===== src/rtl/swc_rr_dispatch_pkg.sv =====
// Shared types and helpers for the swc round-robin grant dispatcher.
// Index-to-one-hot is sized for up to 63 ports.
package swc_rr_dispatch_pkg;

  typedef enum logic [1:0] {
    IDLE = 2'd0,
    OWN  = 2'd1,
    NEXT = 2'd2,
    GAP  = 2'd3
  } disp_state_e;

  localparam int unsigned SWC_DEFAULT_TIMEOUT = 1024;
  localparam int unsigned SWC_OH_W            = 64;
  localparam int unsigned SWC_IDX_W           = 6;

  function automatic logic [SWC_OH_W-1:0] swc_idx2oh(
    input logic [SWC_IDX_W-1:0] idx
  );
    logic [SWC_OH_W-1:0] oh;
    oh      = '0;
    oh[idx] = 1'b1;
    return oh;
  endfunction

endpackage


===== src/rtl/swc_grant_watchdog.sv =====
// Ownership watchdog: counts OWN cycles and flags expiry at limit-1.
// Used by swc_rr_grant_dispatcher only with SWC_GRANT_TIMEOUT_EN.
module swc_grant_watchdog #(
  parameter int unsigned g_timeout_cycles = 1024
) (
  input  logic clk,
  input  logic rst,
  input  logic clear_i,
  input  logic run_i,
  output logic expire_o,
  output logic timeout_o
);

  localparam int unsigned CW = $clog2(g_timeout_cycles + 1);

  logic [CW-1:0] cnt_q, cnt_d;
  logic          tmo_q;

  assign expire_o  = run_i && (cnt_q == CW'(g_timeout_cycles - 1));
  assign timeout_o = tmo_q;

  always_comb begin
    cnt_d = cnt_q;
    if (clear_i) begin
      cnt_d = '0;
    end else if (run_i && !expire_o) begin
      cnt_d = cnt_q + 1'b1;
    end
  end

  always_ff @(posedge clk or posedge rst) begin
    if (rst) begin
      cnt_q <= '0;
      tmo_q <= 1'b0;
    end else begin
      cnt_q <= cnt_d;
      tmo_q <= expire_o;
    end
  end

endmodule


===== src/rtl/swc_rr_grant_dispatcher.sv =====
// Collects port requests for swc_rr_arbiter and turns its grant index into a level grant.
// Optional ownership watchdog and timeout_o port: define SWC_GRANT_TIMEOUT_EN.
module swc_rr_grant_dispatcher
  import swc_rr_dispatch_pkg::*;
#(
  parameter int unsigned g_num_ports      = 22,
  parameter int unsigned g_num_ports_log2 = 5,
  parameter int unsigned g_timeout_cycles = SWC_DEFAULT_TIMEOUT
) (
  input  logic                        clk,
  input  logic                        rst,
  input  logic [g_num_ports-1:0]      port_req_i,
  input  logic [g_num_ports-1:0]      port_done_i,
  output logic [g_num_ports-1:0]      port_grant_o,
  output logic [g_num_ports-1:0]      arb_request_o,
  input  logic [g_num_ports_log2-1:0] arb_grant_i,
  input  logic                        arb_grant_valid_i,
  output logic                        arb_next_o,
  output logic                        busy_o
`ifdef SWC_GRANT_TIMEOUT_EN
  ,
  output logic                        timeout_o
`endif
);

  disp_state_e state_q, state_d;

  logic [g_num_ports-1:0] pend_q, pend_d;
  logic [g_num_ports-1:0] grant_q, grant_d;
  logic                   next_q, next_d;

  logic [SWC_OH_W-1:0]             sel_oh;
  logic [g_num_ports-1:0]          sel_lo;
  logic [SWC_OH_W-g_num_ports-1:0] sel_hi;
  logic                            accept;
  logic                            reject;
  logic                            done_hit;
  logic                            release_own;

  // Any bit above the port range means the index is out of range.
  assign sel_oh          = swc_idx2oh(SWC_IDX_W'(arb_grant_i));
  assign {sel_hi, sel_lo} = sel_oh;

  assign accept   = (state_q == IDLE) && arb_grant_valid_i &&
                    !(|sel_hi) && (|(sel_lo & pend_q));
  assign reject   = (state_q == IDLE) && arb_grant_valid_i && !accept;
  assign done_hit = |(port_done_i & grant_q);

`ifdef SWC_GRANT_TIMEOUT_EN
  logic expire;

  swc_grant_watchdog #(
    .g_timeout_cycles(g_timeout_cycles)
  ) u_wdog (
    .clk      (clk),
    .rst      (rst),
    .clear_i  (accept),
    .run_i    (state_q == OWN),
    .expire_o (expire),
    .timeout_o(timeout_o)
  );

  assign release_own = done_hit || expire;
`else
  assign release_own = done_hit;
`endif

  always_comb begin
    state_d = state_q;
    grant_d = grant_q;
    next_d  = 1'b0;
    pend_d  = pend_q | port_req_i;
    unique case (state_q)
      IDLE: begin
        if (accept) begin
          state_d = OWN;
          grant_d = sel_lo;
          pend_d  = pend_d & ~sel_lo;
        end else if (reject) begin
          state_d = GAP;
          next_d  = 1'b1;
        end
      end
      OWN: begin
        if (release_own) begin
          state_d = NEXT;
          grant_d = '0;
          next_d  = 1'b1;
        end
      end
      NEXT:    state_d = GAP;
      GAP:     state_d = IDLE;
      default: state_d = IDLE;
    endcase
  end

  always_ff @(posedge clk or posedge rst) begin
    if (rst) begin
      state_q <= IDLE;
      pend_q  <= '0;
      grant_q <= '0;
      next_q  <= 1'b0;
    end else begin
      state_q <= state_d;
      pend_q  <= pend_d;
      grant_q <= grant_d;
      next_q  <= next_d;
    end
  end

  assign port_grant_o  = grant_q;
  assign arb_request_o = pend_q;
  assign arb_next_o    = next_q;
  assign busy_o        = (state_q == OWN);

endmodule

===== config.mk =====
export PLATFORM = asap7
export DESIGN_NAME = swc_rr_grant_dispatcher
export DESIGN_NICKNAME = d
export VERILOG_FILES = /design/src/rtl/swc_rr_dispatch_pkg.sv /design/src/rtl/swc_grant_watchdog.sv /design/src/rtl/swc_rr_grant_dispatcher.sv
export SDC_FILE = /design/constraint.sdc
export NUM_CORES = 1
export LEC_CHECK = 0
export ABC_AREA = 1
export BUFFER_PORTS_ARGS = -buffer_cell BUFx2_ASAP7_75t_R
export CAP_MARGIN = 20
export CORE_MARGIN = 1.2
export CORE_UTILIZATION = 49
export CORNER = BC
export DETAILED_ROUTE_END_ITERATION = 12
export PLACE_DENSITY_LB_ADDON = 0.15
export SLEW_MARGIN = 20
export SYNTH_ARGS = -nofsm -noshare
export SYNTH_HDL_FRONTEND = slang
export SYNTH_HIERARCHICAL = 1
export SYNTH_MINIMUM_KEEP_SIZE = 0
export SYNTH_SLANG_ARGS = --single-unit

===== constraint.sdc =====
# times in ps, capacitances in fF
create_clock -name clk -period 170 [get_ports clk]
set_input_delay 0 -clock clk [delete_from_list [all_inputs] [get_ports clk]]
set_output_delay 0 -clock clk [all_outputs]
set_load 2 [all_outputs]

# Word level (Yosys, flattened, before mapping)
# Index checks and enable logic that the tools add are counted.
# totals
regBits	47
in_bits	52
out_inout_bits	46
elab_cells	46
# op_classes
n_lt_le_gt_ge	2
eq_ne	6
n_mux	15
bitwise	5
reduce_logical	14
# ops
operator	n
2-to-1 mux 22 bit	4
AND 22 bit	3
one-hot mux 22 bit (2 select lines)	1
OR reduction 22 bit	2
inverter 22 bit	1
bitwise OR 22 bit	1
OR reduction 10 bit	1
one-hot mux 2 bit (4 select lines)	1
less-than comparator 5 x 7 -> 1 bit (second input constant)	1
2-to-1 mux 2 bit	3
demux 1 bit (select 5 bit)	1
>= comparator 5 x 1 -> 1 bit (second input constant)	1
logical AND 1 bit	5
equality test 2 bit (second input constant)	2
2-to-1 mux 1 bit	4
inequality test 3 bit (second input constant)	1
AND reduction 3 bit	1
equality test 2 x 1 -> 1 bit (second input constant)	1
zero test 1 bit	2
zero test 2 bit	1
inequality test 2 x 1 -> 1 bit (second input constant)	1
inequality test 2 bit (second input constant)	1
one-hot mux 1 bit (2 select lines)	1
AND reduction 2 bit	1
nonzero test 2 bit	1

# Depth between registers and ports, before layout
# Gate-level depths: netlist of run 1.
# depth
depth_word	13
ltp_mapped	14
mapped_depth_nobuf	12

# Worst setup path after synthesis of run 1
# No wires, ideal clock.
# synth_path
path_kind	register -> register
startpoint	register pend_q[3], in the netlist arb_request_o[3]
endpoint	register grant_q[12], in the netlist port_grant_o[12]
setup_time_ps	15.3
arrival_ps	178.0
t_required_ps	154.7
slack_ps	-23.2
stages_incl_launch_ff	12
n_path_buf	2
synth_period_minus_slack_ps	193.2
cell_sequence	DFFASRHQNx1 > INVx1 > NAND3x1 > NAND2x1 > NOR2x1 > NAND2x1 > NOR2x1 > AOI21x1 > BUFx6f > BUFx12f > NAND2x1 > OAI21x1
# synth_via
elab_chain_cells	5
# synth_lines
element	line	source
start: declaration	swc_rr_grant_dispatcher.sv:28	logic [g_num_ports-1:0] pend_q, pend_d;
start signal: assignment	swc_rr_grant_dispatcher.sv:105	pend_q <= pend_d;
AND 22 bit	swc_rr_grant_dispatcher.sv:45	!(|sel_hi) && (|(sel_lo & pend_q));
OR reduction 22 bit	swc_rr_grant_dispatcher.sv:45	
logical AND 1 bit	swc_rr_grant_dispatcher.sv:45	
inequality test 2 bit (no source line)	-	
AND reduction 3 bit (no source line)	-	
end signal: assignment	swc_rr_grant_dispatcher.sv:106	grant_q <= grant_d;
end: declaration	swc_rr_grant_dispatcher.sv:29	logic [g_num_ports-1:0] grant_q, grant_d;
# No other way between the ends.
# A chain may end at the register's enable or synchronous reset.

# Final worst setup path of run 1
# layout_path
startpoint	register pend_q[19], in the netlist arb_request_o[19]
endpoint	register grant_q[6], in the netlist port_grant_o[6]
# Same word-level chain as after synthesis.

==> metrics.cfg, run 1 <==
[yosys]
synth_area_um2 = 44.7
dominantRegCellSynth = DFFASRHQNx1
synth_cells = 326
ys_seq_area_frac = 0.399
synth-async-reset-ratio = 1.00
avgSynthCellArea_um2 = 0.137
synth_seq_cells = 47
synth_cell_type_count = 29
yosysWarnings = 32

[route]
wirelength_um = 1420
antenna_left = 0
initialDrtViolationCount = 87
num_vias = 4433
drc = 0
wl_per_cell_um = 1.88
via_per_inst = 5.87
firstDrtPassIters = 4

[sta]
setup_tns_ps = -1508
clock_skew_ps = 5.91
hold_violations = 0
fin_crit_sh = 1.23
setup_viol = 46
worst_pin_slew_ps = 112
period_minus_slack_ps = 209
drv_slew = 0
rsz0062_at_grt = yes
finalWorstSetupSlack_ps = -39.3
max_freq_ghz = 4.78
slew-limit-headroom = 0.649

[setup_path]
critPathMaxFanout = 5
timing.rr.start = arb_request_o[19]$_DFF_PP0_
reg2reg_to = port_grant_o[6]$_DFFE_PP0P_
critPathKind = reg -> reg
regToRegSetupSlack_ps = -39
cp-end-kind = flop
critical_path_required_ps = 199
reg2regPathDepth = 11
cp-start-kind = flop
arrival_ps = 238

[flow_run]
maxCapViolations = 0

[grt]
grt_overflow = 0
grt.total_usage = 0.112
grt_max_degree = 48
grt_pass1_vias = 4364
grt_first_pass_wirelength_um = 2020

[worst_hold_path]
hp-class = in -> reg
hold_depth = 6
whs_endpoint = arb_request_o[1]$_DFF_PP0_
min-delay-start = port_req_i[1]

[final_layout]
drive_gt1_frac = 0.585
layout_commonest_cell = BUFx2
postLayoutCellArea_um2 = 75.8
layout_common_cells = 204 x BUFx2, 101 x BUFx3, 54 x INVx1
final_cells = 755
nNetsFinal = 738
syn2layout_area_growth_pct = 69.7
diodes = 0

[clocking]
cts_tree = done
cts_buffer_depth = 2
cts_root_buf = BUFx2
cts_sinks = 47
htreeDepth = 2
insertion_delay_ps = 45
clkSlewWorstSetupHoldPaths_ps = 37
cts_buffers = 5

[place]
place_hpwl_um = 839
place.port_buffers = 97
gp_congestion = 0.540
dp.cells = 623
place_area_um2 = 64.0
post-place-ws_ps = -32.8

[run_status]
violations = setup timing
outcome = finished, violations left

[floorplan]
coreArea_um2 = 87.2
initial_core_util = 0.512
rows = 34
die_area_um2 = 143
die_h_um = 11.9
ios = 98
die_width_um = 11.9

[power_and_ir_drop]
power.density_nw_per_um2 = 22600
leakage_uw = 0.0536
vdd_drop_max_uv = 12500

worst max-delay path: stages, from the launching register on:
cell and delay [ps]:
DFFASRHQNx1 53, INVx2 12, NAND3x1 10, NAND2x1 16
INVx1 10, NAND2x1 13, NOR2x1 10, AOI21x1 14
BUFx6f 18, BUFx24 20, NAND2x2 7, OAI21x1 6
stage by stage:
stage | utilization | hold slack (ps) | power [µW]
after floorplan | - | 1.72 | 1040
after global placement | 0.734 | 14.3 | 1330
after detailed placement | 0.734 | 14.5 | 1340
after CTS | 0.850 | 0.0707 | 1670
after global routing | 0.869 | 0.551 | 1760
final | 0.869 | 1.39 | 1710
synth_stat cells (4+ instances only):
cell         count  area [µm²]
INVx1           78        3.41
DFFASRHQNx1     47        17.8
NAND2x1         43        3.76
AOI22x1         28        4.08
OAI21x1         25        2.92
AND2x2          18        1.57
NOR2x1          17        1.49
NAND3x1         16        2.57
NAND2x2         12        1.75
BUFx6f           6       0.875
AND3x1           4       0.350
AND4x1           4       0.408
INVx2            4       0.233
sequential cells by signal (all words and copies together) (netlist names):
signal and flops:
arb_next_o 1, state_q 2, arb_request_o 22, port_grant_o 22
logic make-up (layout without fill, tap and decap cells):
family	Yosys count	in the layout	synth area share
AOI/OAI and AO/OA	58	58	0.168
buffers and inverters	95	410	0.122
DFF	47	47	0.399
other	1	47	0.000979
and+or+nand+nor	125	125	0.310
repair_timing:
action / CTS / global route
endpoints found under the hold margin: 72 / 3
gates resized for setup: 11 / 11
cloned: 4 / 1
pin swaps: 21 / 20
endpoints found under the setup margin: 46 / 47
setup buffers: 8 / 8
hold buffers: 99 / 4
how the worst max path moves through the flow:
stage	start	endpoint	slack (ps)	cells after the start
2_1_floorplan	arb_request_o[17]$_DFF_PP0_	port_grant_o[12]$_DFFE_PP0P_	-20	11
3_3_place_gp	arb_grant_i[3]	port_grant_o[17]$_DFFE_PP0P_	-29	11
3_5_place_dp	arb_grant_i[3]	port_grant_o[17]$_DFFE_PP0P_	-33	11
4_1_cts	arb_request_o[3]$_DFF_PP0_	port_grant_o[5]$_DFFE_PP0P_	-28	11
5_1_grt	arb_request_o[2]$_DFF_PP0_	port_grant_o[16]$_DFFE_PP0P_	-42	11
6_report	arb_request_o[19]$_DFF_PP0_	port_grant_o[6]$_DFFE_PP0P_	-39	11
area by class of cell:
class / count / area, µm²
tie: 47 / 2.06
inverter: 83 / 4.08
fill: 301 / 11.5
multi-input combinational: 183 / 21.9
sequential: 47 / 17.8
timing repair buffer: 319 / 27.2
tap: 68 / 1.98
clock buffer: 6 / 0.598
clock inverter: 2 / 0.175
power by group:
group | leakage, µW | total (µW) | internal, µW | switching, µW
sequential | 0.00545 | 500 | 450 | 49.6
combinational | 0.0476 | 971 | 478 | 492
clock | 0.000576 | 245 | 89.9 | 155
total | 0.0536 | 1710 | 1020 | 696
routing by layer:
| metal | vias to the layer above | wire length, µm | GRT usage |
|---|---|---|---|
| M1 | 1674 | - | - |
| M2 | 2320 | 429 | 0.224 |
| M3 | 374 | 743 | 0.246 |
| M4 | 65 | 186 | 0.0398 |
| M5 | 0 | 63 | 0.0325 |
| M6 | 0 | 0 | 0 |
| M7 | - | 0 | 0 |
Note: power is estimated with default switching activity, not from simulation.
==> run 2, diff against run 1 <==
--- a/config.mk
+++ b/config.mk
@@ -5,11 +5,10 @@
 export SDC_FILE = /design/constraint.sdc
 export NUM_CORES = 1
 export LEC_CHECK = 0
-export ABC_AREA = 1
 export BUFFER_PORTS_ARGS = -buffer_cell BUFx2_ASAP7_75t_R
 export CAP_MARGIN = 20
 export CORE_MARGIN = 1.2
-export CORE_UTILIZATION = 49
+export CORE_UTILIZATION = 47
 export CORNER = BC
 export DETAILED_ROUTE_END_ITERATION = 12
 export PLACE_DENSITY_LB_ADDON = 0.15
==> run 2 against run 1 <==
The flow finishes with violations (hold timing, setup timing). Worst hold slack got worse by 1.6 ps. Clock power is 8.2% lower. Fmax down 0.99%. Via count fell by 8.6%. Combinational power decreased by 82%. Critical endpoint is now port_grant_o[18]$_DFFE_PP0P_. Die area shrank 8.6%.
==> metrics.cfg, run 2 <==
[setup_path]
path_depth = 8
crit_buf_inv = 1
critPathKind = reg -> reg
crit_end = port_grant_o[18]$_DFFE_PP0P_
reg2reg_to = port_grant_o[18]$_DFFE_PP0P_
cp_top_family = compound AO/OA/AOI/OAI gates
cp-start-kind = flop
reg2regPathDepth = 8
crit_chain = NAND2x1 > OA211x2 > OAI21x1 > AND2x2 > AND4x2 > AOI21x1 > BUFx4 > AO32x1
cp-end-kind = flop
max_stage_delay_ps = 50
startpoint = arb_request_o[17]$_DFF_PP0_
critPathMaxFanout = 6
arrival_ps = 253
timing.rr.start = arb_request_o[17]$_DFF_PP0_
critPathSlowestCell = DFFASRHQNx1
regToRegSetupSlack_ps = -41
critical_path_required_ps = 212

[floorplan]
ios = 98
die_area_um2 = 130
initial_core_util = 0.494
die_h_um = 11.4
coreArea_um2 = 77.4
die_width_um = 11.4
rows = 32

[sta]
finalWorstSetupSlack_ps = -41.4
hold_violations = 1
worst_pin_slew_ps = 131
fin_crit_sh = 1.24
setup_tns_ps = -1767
drv_slew = 0
rsz0062_at_grt = yes
setup_viol = 47
max_freq_ghz = 4.73
clock_skew_ps = 4.52
whs_ps = -0.163
slew-limit-headroom = 0.589
period_minus_slack_ps = 211

[yosys]
synth_area_um2 = 38.2
synth.most_common_cell = INVx1
yosysTopAreaCell = DFFASRHQNx1
yosysWarnings = 32
synth-async-reset-ratio = 1.00
synth_cells = 283
synth.top_cells.by_count = 72 x INVx1, 47 x DFFASRHQNx1, 25 x AND2x2
dominantRegCellSynth = DFFASRHQNx1
avgSynthCellArea_um2 = 0.135
ys_seq_area_frac = 0.466
synth_seq_cells = 47
synth.top_cell.area_share = 0.466
synth_cell_type_count = 25
synth.area.top_cells = DFFASRHQNx1 47%, AOI22x1 8.4%, INVx1 8.2%

[power_and_ir_drop]
leakage_uw = 0.0389
clock_power_share = 0.328
comb_power_share = 0.254
netSwitchingPower_uw = 232
intPower_uw = 454
sequentialPowerShare = 0.418
power.density_nw_per_um2 = 11000
p_sw_frac = 0.338
vdd_drop_max_uv = 3700
power_uw = 686

[clocking]
htreeDepth = 2
insertion_delay_ps = 43
cts_tree = done
cts_root_buf = BUFx2
cts_buffer_depth = 2
clkSlewWorstSetupHoldPaths_ps = 34
cts_sinks = 47
cts_buffers = 5

[grt]
grt.total_usage = 0.111
grt_first_pass_wirelength_um = 1910
m3_usage = 0.237
grt_pass1_vias = 3881
grt_overflow = 0
use_m2 = 0.233
top_usage_layer = M3
m4_usage = 0.0296
grt_max_degree = 48

[place]
place.port_buffers = 97
dp.cells = 538
place_hpwl_um = 790
gp_congestion = 0.573

[final_layout]
diodes = 0
syn2layout_area_growth_pct = 62.6
drive_gt1_frac = 0.543
layout_common_cells = 197 x BUFx2, 61 x INVx1, 59 x BUFx3
final_cells = 648
utilization = 0.803
layout_commonest_cell = BUFx2
nNetsFinal = 635

[route]
num_vias = 4053
via_per_inst = 6.25
firstDrtPassIters = 3
antenna_left = 0
initialDrtViolationCount = 61
wirelength_um = 1240
drc = 0
routed-wl-m4_um = 134
wl_per_cell_um = 1.91
wl_m2_um = 408
wl_m3_um = 627

[worst_hold_path]
hp-class = in -> async

[run_status]
outcome = finished, violations left
violations = hold timing, setup timing

[flow_run]
maxCapViolations = 0

==> run 2: cell count changes after synthesis, sizes merged, moves of 11 or more <==
| cell | previous run | this run |
|---|---|---|
| AO22 | 0 | 11 |
| NAND2 | 55 | 8 |
| NOR2 | 18 | 6 |
| OR3 | 1 | 12 |
| OAI21 | 25 | 3 |
| NAND3 | 17 | 0 |
| AO32 | 0 | 22 |
==> run 2: worst min path at each step <==
stage	end	slack [ps]	startpoint
4_1_cts	arb_next_o$_DFF_PP0_	5	arb_grant_valid_i
6_report	port_grant_o[14]$_DFFE_PP0P_	-0.2	rst
5_1_grt	state_q[0]$_DFFE_PP0P_	5	port_done_i[18]
3_5_place_dp	arb_request_o[9]$_DFF_PP0_	13	port_req_i[9]
3_3_place_gp	arb_request_o[16]$_DFF_PP0_	13	port_req_i[16]
2_1_floorplan	arb_request_o[0]$_DFF_PP0_	0.4	port_req_i[0]
==> run 2: worst register-to-register path, stage by stage (launching register included) <==
cell,delay (ps)
DFFASRHQNx1,50
NAND2x1,7
OA211x2,26
OAI21x1,9
AND2x2,15
AND4x2,26
AOI21x1,22
BUFx4,32
AO32x1,24
==> run 2: area by class of cell <==
type	count	area [µm²]
clock buffer	6	0.539
clock inverter	2	0.190
fill	380	15.3
inverter	75	3.48
multi-input combinational	150	16.2
sequential	47	17.8
tap	64	1.87
tie	47	2.06
timing repair buffer	257	20.0
==> run 2: routing by layer <==
| metal | up-vias | share of wire |
|---|---|---|
| M1 | 1527 | - |
| M2 | 2122 | 0.33 |
| M3 | 338 | 0.51 |
| M4 | 66 | 0.11 |
| M5 | 0 | 0.053 |
| M6 | 0 | 0 |
| M7 | - | 0 |
==> run 2: metrics by stage <==
| step | instance area (µm²) | setup slack, ps | hold slack [ps] |
|---|---|---|---|
| 3_3_place_gp | 53.6 | -40.2 | 12.8 |
| 4_1_cts | 61.6 | -38.4 | 5.18 |
| 6_report | 62.2 | -41.4 | -0.163 |
| 3_5_place_dp | 53.6 | -42.0 | 13.0 |
| 2_1_floorplan | 40.6 | -36.4 | 0.387 |
| 5_1_grt | 62.2 | -45.3 | 4.98 |
==> run 2: power by group through the flow <==
stage | clock [µW] | combinational [µW] | sequential (µW)
floorplan | 0 | 69.3 | 297
global placement | 0 | 119 | 296
detailed placement | 0 | 120 | 296
CTS | 223 | 167 | 286
global route | 231 | 181 | 287
finish | 225 | 174 | 287
==> run 2: timing repair <==
action                                 4_1_cts  5_1_grt
resized for setup                            3        6
setup endpoints to repair                   47       47
endpoints found under the hold margin       72        0
pin swaps                                    3        3
setup buffers                                0        1
hold buffers                                95        0
gates cloned                                 2        4
==> run 2: kinds of logic (layout without fill, tap and decap cells) <==
logic type             Yosys count  in the layout  synth area share
AO/OA/AOI/OAI                   66             69             0.220
buffers and inverters           88            340             0.119
flip-flops                      47             47             0.466
other                            1             47           0.00114
AND/OR/NAND/NOR                 81             81             0.194
==> run 3, diff against run 2 <==
--- a/config.mk
+++ b/config.mk
@@ -10,6 +10,7 @@
 export CORE_MARGIN = 1.2
 export CORE_UTILIZATION = 47
 export CORNER = BC
+export CTS_CLUSTER_DIAMETER = 40
 export DETAILED_ROUTE_END_ITERATION = 12
 export PLACE_DENSITY_LB_ADDON = 0.15
 export SLEW_MARGIN = 20
==> constraint.sdc (replaced) <==
# times in ps, capacitances in fF
create_clock -name clk -period 170 [get_ports clk]
set_input_delay 17 -clock clk [delete_from_list [all_inputs] [get_ports clk]]
set_output_delay 17 -clock clk [all_outputs]
set_load 2 [all_outputs]
==> run 3 against run 2 <==
The run ends with setup timing unresolved. Power shrank 6.3%. Sequential power is essentially flat. Clock skew is essentially flat. Utilization shrank 3.8 points. Register-to-register slack is essentially flat. Sequential cell count is the same. Final area shrank 4.7%. Wire length shrank 6.7%. Cell count shrank 6.5%. Global-route usage shrank 0.38 points. First-iteration DRC count grew 52%. Via count shrank 5.7%. Critical endpoint is now port_grant_o[20]$_DFFE_PP0P_. Largest cell class is now sequential cells. Largest power group unchanged.
==> metrics.cfg, run 3 (synthesis results as in run 2) <==
[grt]
grt_max_degree = 48
grt_overflow = 0
grt.total_usage = 0.107
grt_first_pass_wirelength_um = 1850
grt_pass1_vias = 3694

[place]
gp_congestion = 0.577
place_hpwl_um = 791
place.port_buffers = 97
dp.cells = 539
place_area_um2 = 53.7

[power_and_ir_drop]
netSwitchingPower_uw = 230
comb_power_share = 0.228
leakage_uw = 0.0376
clock_power_share = 0.326
vdd_drop_max_uv = 3820
intPower_uw = 413
p_sw_frac = 0.358
sequentialPowerShare = 0.446
power.density_nw_per_um2 = 10900

[worst_hold_path]
hp-class = in -> reg
hold_depth = 5
whs_endpoint = arb_request_o[8]$_DFF_PP0_
min-delay-start = port_req_i[8]

[setup_path]
reg2reg_to = port_grant_o[20]$_DFFE_PP0P_
cp-start-kind = flop
cp-end-kind = flop
reg2regPathDepth = 8
critPathMaxFanout = 5
critPathKind = reg -> reg
regToRegSetupSlack_ps = -40
timing.rr.start = arb_request_o[17]$_DFF_PP0_
critical_path_required_ps = 201
arrival_ps = 241

[clocking]
htreeDepth = 2
clkSlewWorstSetupHoldPaths_ps = 35
cts_buffer_depth = 2
cts_root_buf = BUFx2
cts_tree = done
cts_sinks = 47
cts_buffers = 5
insertion_delay_ps = 45

[route]
firstDrtPassIters = 4
num_vias = 3821
wl_per_cell_um = 1.90
routed-wl-m4_um = 124
antenna_left = 0
routed.top_layer = M5
wl_m3_um = 561
drc = 0
wl_m2_um = 413
via_per_inst = 6.31
initialDrtViolationCount = 93
wirelength_um = 1150

[floorplan]
die_h_um = 11.4
initial_core_util = 0.494
die_area_um2 = 130
coreArea_um2 = 77.4
rows = 32
die_width_um = 11.4
ios = 98

[sta]
max_freq_ghz = 4.75
clock_skew_ps = 4.47
fin_crit_sh = 1.24
period_minus_slack_ps = 210
finalWorstSetupSlack_ps = -40.4
drv_slew = 0
setup_viol = 47
slew-limit-headroom = 0.622
hold_violations = 0
whs_ps = 3.00
rsz0062_at_grt = yes
worst_pin_slew_ps = 121

[final_layout]
fillers = 430
utilization = 0.765
drive_gt1_frac = 0.507
nNetsFinal = 593
syn2layout_area_growth_pct = 55.0
multi_input_area_um2 = 16.2
postLayoutCellArea_um2 = 59.3
final_cells = 606
regArea_um2 = 17.8
diodes = 0
layout_commonest_cell = BUFx2
layout_common_cells = 148 x BUFx2, 64 x BUFx3, 62 x INVx1

[flow_run]
maxCapViolations = 0

[run_status]
outcome = finished, violations left
violations = setup timing

## run 3: final cells by class
class	count	share of cell area
clock buffer	5	0.00615
clock inverter	3	0.00467
inverter	75	0.0585
multi-input combinational	150	0.274
sequential	47	0.301
tap	64	0.0315
tie	47	0.0347
timing repair buffer	215	0.290
## run 3: worst max-delay path by stage
stage                                         endpoint  slack [ps]                          from  cells after the start
after floorplan           port_grant_o[10]$_DFFE_PP0P_         -36  port_grant_o[21]$_DFFE_PP0P_                      8
after global placement    port_grant_o[21]$_DFFE_PP0P_         -45                arb_grant_i[0]                      8
after detailed placement   port_grant_o[1]$_DFFE_PP0P_         -47                arb_grant_i[0]                      8
after CTS                 port_grant_o[21]$_DFFE_PP0P_         -37   arb_request_o[17]$_DFF_PP0_                      8
after global routing       port_grant_o[0]$_DFFE_PP0P_         -45   arb_request_o[17]$_DFF_PP0_                      8
final                     port_grant_o[20]$_DFFE_PP0P_         -40   arb_request_o[17]$_DFF_PP0_                      8
## run 3: power by group through the flow
| stage | Sequential (µW) | Combinational [µW] | Clock [µW] |
|---|---|---|---|
| detailed placement | 296 | 118 | 0 |
| CTS | 287 | 144 | 209 |
| global route | 287 | 154 | 218 |
| finish | 287 | 147 | 210 |
| global placement | 296 | 117 | 0 |
| floorplan | 297 | 69.7 | 0 |
## run 3: metrics by stage
stage | power [µW] | setup TNS [ps] | worst slack, ps
2_1_floorplan | 366 | -1509 | -36.4
3_3_place_gp | 413 | -1788 | -45.0
3_5_place_dp | 414 | -1841 | -46.9
4_1_cts | 639 | -1578 | -36.7
5_1_grt | 659 | -1920 | -44.6
6_report | 643 | -1737 | -40.4
## run 3: per-layer routing
| metal | vias to the layer above | GRT usage |
|---|---|---|
| M7 | - | 0 |
| M6 | 0 | 0 |
| M5 | 0 | 0.0281 |
| M4 | 67 | 0.0335 |
| M3 | 298 | 0.221 |
| M2 | 2013 | 0.238 |
| M1 | 1443 | - |
## run 3: worst max-delay path: stages (launching register included)
cell         delay [ps]
DFFASRHQNx1          50
NAND2x1               7
OA211x2              26
OAI21x1               9
AND2x2               15
AND4x2               26
BUFx3                16
OA211x2              24
AO32x1               21
## run 3: what timing repair did
item,in CTS,in global routing
hold buffers,45,1
resized for setup,11,4
hold endpoints to repair,24,2
setup buffers,4,1
cloned,8,0
setup endpoints to repair,47,47
pin swaps,13,2
